### config.mk
export PLATFORM = asap7
export DESIGN_NAME = accumu_counter
export DESIGN_NICKNAME = d
export VERILOG_FILES = /design/src/rtl/accumu_counter_pkg.sv /design/src/rtl/accumu_counter.sv
export SDC_FILE = /design/constraint.sdc
export NUM_CORES = 1
export LEC_CHECK = 0
export BUFFER_PORTS_ARGS = -buffer_cell BUFx2_ASAP7_75t_R
export CORE_AREA = 1 1 5.1 5.3
export CORNER = WC
export CTS_CLUSTER_DIAMETER = 50
export DETAILED_ROUTE_END_ITERATION = 12
export DIE_AREA = 0 0 6.1 6.3
export REMOVE_ABC_BUFFERS = 1
export SLEW_MARGIN = 20
export SYNTH_ARGS = -nofsm -noshare
export SYNTH_HDL_FRONTEND = slang
export SYNTH_SLANG_ARGS = --single-unit
export TNS_END_PERCENT = 20
### constraint.sdc
# times in ps, capacitances in fF
create_clock -name clk -period 330 [get_ports clk]
set_input_delay 16.5 -clock clk [delete_from_list [all_inputs] [get_ports clk]]
set_output_delay 16.5 -clock clk [all_outputs]
set_load 1 [all_outputs]
### src/rtl/accumu_counter_pkg.sv
// rtl/accumu_counter_pkg.sv - shared defaults and count type for the event counter
package accumu_counter_pkg;

  localparam int CNT_W        = 3;
  localparam int CNT_ROLLOVER = 2;

  typedef logic [CNT_W-1:0] count_t;

endpackage

### src/rtl/accumu_counter.sv
// rtl/accumu_counter.sv - clearable up-counter with registered rollover flag
// Counts enabled cycles 1..ROLLOVER_VAL and flags the terminal value.
module accumu_counter
  import accumu_counter_pkg::*;
#(
  parameter int NUM_CNT_BITS = CNT_W,
  parameter int ROLLOVER_VAL = CNT_ROLLOVER
) (
  input  logic                    clk,
  input  logic                    n_rst,
  input  logic                    clear,
  input  logic                    count_enable,
  output logic [NUM_CNT_BITS-1:0] count_out,
  output logic                    rollover_flag
);

  localparam logic [NUM_CNT_BITS-1:0] ROLL_VAL = NUM_CNT_BITS'(ROLLOVER_VAL);
  localparam logic [NUM_CNT_BITS-1:0] ONE      = NUM_CNT_BITS'(1);

  logic [NUM_CNT_BITS-1:0] count_q, count_d;
  logic                    flag_q, flag_d;

  // Flag is derived from the next count so it rises together with count_out.
  always_comb begin
    count_d = count_q;
    flag_d  = flag_q;
    if (clear) begin
      count_d = '0;
      flag_d  = 1'b0;
    end else if (count_enable) begin
      if (count_q == ROLL_VAL) begin
        count_d = ONE;
      end else begin
        count_d = count_q + ONE;
      end
      flag_d = (count_d == ROLL_VAL);
    end
  end

  always_ff @(posedge clk or negedge n_rst) begin
    if (!n_rst) begin
      count_q <= '0;
      flag_q  <= 1'b0;
    end else begin
      count_q <= count_d;
      flag_q  <= flag_d;
    end
  end

  assign count_out     = count_q;
  assign rollover_flag = flag_q;

endmodule

After elaboration in Yosys (flattened, before gate mapping)
Index checks and enable logic that the tools add are counted.

operators by class
  add/subtract/negate cells = 1
  equal/unequal tests = 2
  muxes and demuxes = 7
  reductions and logical operators = 1

operator list
  cell                                                              number
  3-bit two-way mux                                                 5
  3-bit by 2-bit == test with 1-bit output (second input constant)  2
  3-bit by 1-bit adder with 3-bit output (second input constant)    1
  1-bit two-way mux                                                 2
  2-bit nonzero test                                                1

word-level totals
  register bits after elaboration = 4
  input port bits = 4
  logic and storage cells = 13

Longest topological paths before layout
Gate-level depths: netlist of run 1.

  depth after elaboration = 7
  gate-level depth with buffers = 4
  depth with buffers taken out = 3

Least setup slack after synthesis of run 1
No wires, ideal clock.

  path kind = register -> register
  start point = register count_q[0], in the netlist count_out[0]
  end point = register count_q[1], in the netlist count_out[1]
  library setup time = 32.5 ps
  arrival = 223.9 ps
  data required time = 297.5 ps
  setup slack = 73.6 ps
  cell stages (with the launch flop) = 5
  period minus slack after synthesis = 256.4 ps
  cell sequence = DFFASRHQNx1 -> INVx4 -> AO21x1 -> OA211x2 -> BUFx6f

between the ends
  word-level cells in the longest chain between the ends = 6
  elaborated cells on any way between the ends = 7
  those cells by class = add/sub: 1; eq/ne: 1; mux: 5

ends and longest elaborated chain
  what                                                                                                       line                                        text
  start, declared                                                                                            accumu_counter.sv:20                        logic [NUM_CNT_BITS-1:0] count_q, count_d;
  start signal, assigned                                                                                     accumu_counter.sv:45                        count_q <= count_d;
  3-bit by 1-bit adder with 3-bit output / 3-bit by 2-bit == test with 1-bit output (equally long branches)  accumu_counter.sv:34, accumu_counter.sv:31
  3-bit two-way mux *                                                                                        accumu_counter.sv:31                        if (count_q == ROLL_VAL) begin
  3-bit two-way mux *                                                                                        accumu_counter.sv:30                        end else if (count_enable) begin
  3-bit two-way mux *                                                                                        accumu_counter.sv:27                        if (clear) begin
  3-bit two-way mux *                                                                                        accumu_counter.sv:30
  3-bit two-way mux *                                                                                        accumu_counter.sv:27

Mark *: on every way between the ends. The rest lies on a longest branch, timed or not. The select of a mux whose other input is x is not followed.
A chain may end at the register's enable or synchronous reset.

Final worst setup path of run 1
  start point = register count_q[0], in the netlist count_out[0]
  end point = register count_q[2], in the netlist count_out[2]

Same word-level chain as after synthesis.

==> impl_summary.log, run 1 <==
INFO  metric max-slew-margin-rel = 0.721
INFO  metric post-synth-top-area-fraction = 0.464
INFO  metric clock_tree.root_cell = BUFx2
INFO  metric synth.yosys.warnings = 1
INFO  metric cts_post_setup_buffers_inserted = 0
INFO  metric synthDominantAreaCellType = DFFASRHQNx1
INFO  metric timing.final.hold_violations = 0
INFO  metric unrepaired_setup_endpoints_after_global_routing = false
INFO  metric grt_overflow_total = 0
INFO  metric post_synth_inst_count = 24
INFO  metric rows = 15
INFO  metric final_max_slew_viol_count = 0
INFO  metric seq_power_share = 0.347
INFO  metric r2r_start = count_out[0]
INFO  metric cts-hold-fix-buffers = 2
INFO  metric synth-seq-cells = 4
INFO  metric worst-path-max-fanout = 4
INFO  metric fmaxAchievable = 3850 MHz
INFO  metric dpl-instance-area = 4.64 sq um
INFO  metric floorplan.die.height = 6.30 um
INFO  metric nets = 44
INFO  metric worst_skew_pair.late_latency = 50 ps
INFO  metric num_antenna_cells = 0
INFO  metric cp.required = 349 ps
INFO  metric p_int = 0.0183 mW
INFO  metric port_buffers = 7
INFO  metric worstPathArrival = 279 ps
INFO  metric cap_viol_max_count = 0
INFO  metric cts-buffers-inserted = 3
INFO  metric dr_total_vias = 251
INFO  metric worst-slew-pin-transition = 89.4 ps
INFO  metric grt_pass1_wl = 97 um
INFO  metric boundaryPins = 8
INFO  metric wirelength_per_cell = 0.882 um
INFO  metric rr_worst_depth = 3
INFO  metric synth.cell_area = 3.27 sq um
INFO  metric initialDrtViolationCount = 1
INFO  metric layout_common_cells = BUFx2 (12), DFFASRHQNx1 (4), TIEHIx1 (4)
INFO  metric power.net_switching = 0.00782 mW
INFO  metric routed_via_density = 3.69
INFO  metric finalInstanceArea = 5.00 sq um
INFO  metric synth.lib_cells_used.distinct = 16
INFO  metric dieArea = 38.4 sq um
INFO  metric grt_max_degree = 7
INFO  metric yosys-top-cells-area = DFFASRHQNx1 (46%), AO21x1 (8.0%), NOR2x1 (5.4%)
INFO  metric cts_tree = done
INFO  metric pwr_density_cell = 5230 mW/mm^2
INFO  metric synth-seq-area-share = 0.464
INFO  metric detail_route.drc_violations = 0
INFO  metric layout.filler_cells = 94
INFO  metric final_layout_size_suffix_gt1_frac = 0.500
INFO  metric worstSetupEndpoint = count_out[2]
INFO  metric finalWirelength = 60 um
INFO  metric power.ir.vdd_worst = 0.928 mV
INFO  metric p_leak = 47.0 nW
INFO  metric drt_first_pass_iters = 2
INFO  metric power_frac_clock = 0.439
INFO  metric flow.area_growth_from_synthesis = 53.1%
INFO  metric final.setup.tns = 0 ps
INFO  metric min_period_over_period = 0.787
INFO  metric ant_nets = 0
INFO  metric outcome = complete, no violations
INFO  metric layout_commonest_cell = BUFx2
INFO  metric fraction_of_power_spent_switching_nets = 0.299
INFO  metric critPathLaunch = count_out[0]
INFO  metric fp.coreArea = 16.4 sq um
INFO  metric critical_path.reg2reg.endpoint = count_out[2]
INFO  metric grt_use_total = 0.0214
INFO  metric tritoncts_num_sinks = 4
INFO  metric start_util = 0.199
INFO  metric cts.reportedPaths.clkPinSlew = 15 ps
INFO  metric worst_setup_path_end_kind = register
INFO  metric hold_class = in -> async
INFO  metric critical_path.startpoint_type = register
INFO  metric postSynthAreaPerCell = 0.136 sq um
INFO  metric critical_setup_path_class = reg -> reg
INFO  metric power_frac_comb = 0.214
INFO  metric rrSetupSlack = 70 ps
INFO  metric die-width = 6.10 um
INFO  metric final_period_minus_worst_setup_slack = 260 ps
INFO  metric gp_congestion = 0.457
INFO  metric setup_viol_count_final = 0
INFO  metric ctsLongestPathBuffers = 2
INFO  metric hpwlAfterDp = 49 um
INFO  metric h-tree-depth = 1
INFO  metric number_of_global_route_vias_before_repair = 246
INFO  metric resize_count_post_cts = 0
INFO  metric final.setup_skew = 2.33 ps
-- critical path, cell delays in order, from the launching register on --
cell and delay [ps]:
DFFASRHQNx1 120, INVx4 23, AND5x1 60, AO21x1 25
-- stage by stage --
stage	std cells	setup slack, ps	power [mW]	hold WS (ps)	util
2_1_floorplan	26	77.2	0.0125	-11.7	-
3_3_place_gp	63	73.7	0.0145	13.0	0.283
3_5_place_dp	63	71.7	0.0145	13.1	0.283
4_1_cts	68	70.5	0.0264	4.96	0.305
5_1_grt	68	67.9	0.0272	4.68	0.305
6_report	68	70.3	0.0262	3.88	0.305
-- sequential cells by signal (all words and copies together) (netlist names) --
signal / flops
count_out: 3
rollover_flag: 1
-- worst min path at each step --
| stage | end |
|---|---|
| finish | count_out[2] |
| global route | count_out[2] |
| CTS | count_out[2] |
| detailed placement | count_out[2] |
| global placement | rollover_flag |
| floorplan | count_out[0] |
-- power by group through the flow --
stage | logic, mW | clock network (mW) | registers [mW]
final | 0.00560 | 0.0115 | 0.00908
after global routing | 0.00597 | 0.0121 | 0.00914
after CTS | 0.00567 | 0.0116 | 0.00908
after detailed placement | 0.00534 | 0 | 0.00920
after global placement | 0.00529 | 0 | 0.00916
after floorplan | 0.00337 | 0 | 0.00908
-- Yosys cell counts --
master,n
TIEHIx1,1
AND2x2,1
INVx3,1
DFFASRHQNx1,4
OA21x2,1
AND4x1,1
INVx4,1
NOR2x1,2
XNOR2x2,1
INVx1,3
INVx2,1
AND5x1,1
BUFx6f,1
OA211x2,1
OR3x1,1
AO21x1,3
-- layout make-up --
class	count	area [sq um]	share of cell area
clock buffer	3	0.219	0.0437
inverter	6	0.350	0.0700
multi-input combinational	12	1.21	0.242
sequential	4	1.52	0.303
tap	30	0.875	0.175
tie	4	0.175	0.0350
timing repair buffer	9	0.656	0.131
-- metal layers --
layer,wire [um],vias to the layer above,GRT usage
M1,-,100,-
M6,0,0,0
M2,22,128,0.0463
M4,12,2,0.0344
M7,0,-,0
M5,1,0,0.00218
M3,24,21,0.0277
-- cell families after synthesis --
group / Yosys count / synth area share
and+or+nand+nor: 6 / 0.174
DFF: 4 / 0.464
AOI/OAI and AO/OA: 5 / 0.147
buffers and inverters: 7 / 0.152
xor gates and xnor gates: 1 / 0.0491
other: 1 / 0.0134
No activity file was read; power rests on OpenSTA's default activity.
==> run 2, diff against run 1 <==
clock period = 234 ps   (was 330 ps; I/O delays follow)
==> impl_summary.log, run 2 (same netlist as run 1, synthesis figures left out) <==
INFO  metric outcome = finished with violations
INFO  metric violated_checks = setup timing
INFO  metric detailroute.wirelength.m3 = 30 um
INFO  metric setup_viol_count_final = 5
INFO  metric worstHoldPathCells = 3
INFO  metric cp_slowest_stage_delay = 113 ps
INFO  metric finalHoldWorstSlack = 2.67 ps
INFO  metric final.setup.worst_slack = -16.2 ps
INFO  metric finalWirelength = 70 um
INFO  metric final.setup_skew = 2.44 ps
INFO  metric hold_start = clear
INFO  metric gp_congestion = 0.457
INFO  metric r2r_start = count_out[0]
INFO  metric p_leak = 70.4 nW
INFO  metric power.ir.vdd_worst = 1.43 mV
INFO  metric ant_nets = 0
INFO  metric worst-slew-pin-transition = 76.1 ps
INFO  metric cts.reportedPaths.clkPinSlew = 15 ps
INFO  metric tritoncts_num_sinks = 4
INFO  metric critical_path.startpoint_type = register
INFO  metric die-width = 6.10 um
INFO  metric finalInstanceArea = 5.93 sq um
INFO  metric cp.required = 254 ps
INFO  metric largest_register_ffs = 3
INFO  metric dpl-instance-area = 4.93 sq um
INFO  metric flow.area_growth_from_synthesis = 81.7%
INFO  metric seqCellArea = 1.52 sq um
INFO  metric num_antenna_cells = 0
INFO  metric nets = 50
INFO  metric hold_class = in -> reg
INFO  metric max-slew-margin-rel = 0.762
INFO  metric hpwlAfterDp = 47.8 um
INFO  metric worst_skew_pair.late_latency = 51 ps
INFO  metric final_layout_size_suffix_gt1_frac = 0.591
INFO  metric unrepaired_setup_endpoints_after_global_routing = true
INFO  metric boundaryPins = 8
INFO  metric detail_route.drc_violations = 0
INFO  metric pwr_density_cell = 6970 mW/mm^2
INFO  metric worst_hold_path.endpoint = count_out[2]
INFO  metric number_of_global_route_vias_before_repair = 272
INFO  metric worst_setup_path_end_kind = register
INFO  metric rr_worst_depth = 3
INFO  metric initialDrtViolationCount = 1
INFO  metric dieArea = 38.4 sq um
INFO  metric rows = 15
INFO  metric floorplan.die.height = 6.30 um
INFO  metric rrSetupSlack = -16 ps
INFO  metric m4_length = 11 um
INFO  metric layout_commonest_cell = BUFx2
INFO  metric timing.critical_path.slowest_stage_cell = DFFASRHQNx1
INFO  metric worst-path-max-fanout = 4
INFO  metric dr_total_vias = 279
INFO  metric fp.coreArea = 16.4 sq um
INFO  metric finish.utilization = 0.362
INFO  metric cap_viol_max_count = 0
INFO  metric worstPathArrival = 270 ps
INFO  metric crit_chain = INVx4 > AND5x2 > AO21x1
INFO  metric drt_first_pass_iters = 2
INFO  metric grt_overflow_total = 0
INFO  metric post_place_setup_slack = -16.6 ps
INFO  metric layout.filler_cells = 94
INFO  metric min_period_over_period = 1.07
INFO  metric wirelength_per_cell = 0.946 um
INFO  metric final_max_slew_viol_count = 0
INFO  metric multiInputGateArea = 1.39 sq um
INFO  metric h-tree-depth = 1
INFO  metric routed_via_density = 3.77
INFO  metric grt_use_total = 0.0271
INFO  metric instances_no_fill = 74
INFO  metric m2_length = 25 um
INFO  metric dp.cells = 67
INFO  metric cts-buffers-inserted = 3
INFO  metric timing.final.hold_violations = 0
INFO  metric layout_common_cells = BUFx2 (12), DFFASRHQNx1 (4), TIEHIx1 (4), BUFx6f (4)
INFO  metric final_period_minus_worst_setup_slack = 250 ps
INFO  metric port_buffers = 7
INFO  metric clock_tree.root_cell = BUFx2
INFO  metric fmaxAchievable = 4000 MHz
INFO  metric cts_tree = done
INFO  metric critical_setup_path_class = reg -> reg
INFO  metric start_util = 0.199
INFO  metric grt_max_degree = 7
INFO  metric ctsLongestPathBuffers = 2
INFO  metric grt_pass1_wl = 116 um
INFO  metric critical_path.reg2reg.endpoint = count_out[2]
run 2: cell types whose count changed in the layout (fill, tap and decap cells not counted):
cell    before  now
AND5x1       1    0
BUFx3        0    2
BUFx6f       0    4
AND5x2       0    1
run 2: report_power, final:
part           internal [mW]  switching, mW  total [mW]
Combinational        0.00769        0.00459      0.0123
Sequential            0.0114        0.00122      0.0126
Clock                 0.0100        0.00641      0.0164
run 2: how the worst max path moves through the flow:
stage            startpoint  cells after the start  slack (ps)      endpoint
2_1_floorplan  count_out[0]                      3         -19  count_out[2]
3_3_place_gp   count_out[0]                      3         -15  count_out[2]
3_5_place_dp   count_out[0]                      3         -17  count_out[2]
4_1_cts        count_out[0]                      3         -17  count_out[2]
5_1_grt        count_out[0]                      3         -23  count_out[0]
6_report       count_out[0]                      3         -16  count_out[2]
run 2: critical path: cells and delay by family, from the launching register on:
kind	cells	cell delay (ps)
AND/OR/NAND/NOR	1	55
AO/OA/AOI/OAI	1	25
flip-flops	1	113
buffers and inverters	1	26
run 2: layer usage:
layer / part of all wire / global-route usage
M2: 0.36 / 0.0483
M3: 0.43 / 0.0415
M4: 0.16 / 0.0333
M5: 0.029 / 0.0152
M6: 0 / 0
M7: 0 / 0
run 2: final cells by class:
type | instances | share of cell area
flip-flops and latches | 4 | 0.256
repair buffers | 15 | 0.238
multi-input cells | 12 | 0.233
well taps | 30 | 0.147
inverters | 6 | 0.0590
clock buffers | 3 | 0.0369
tie cells | 4 | 0.0295
run 2: metrics by stage:
stage | total power [mW] | setup TNS, ps
6_report | 0.0414 | -67.3
5_1_grt | 0.0431 | -103
4_1_cts | 0.0414 | -71.0
3_5_place_dp | 0.0216 | -40.8
3_3_place_gp | 0.0215 | -38.7
2_1_floorplan | 0.0176 | -29.8
run 2: repair_timing:
action                                  in CTS  in global routing
endpoints found under the setup margin       5                  6
resized for setup                            9                  1
hold buffers                                 3                  0
setup buffers                                1                  0
hold endpoints to repair                     4                  0
pin swaps                                    3                  0
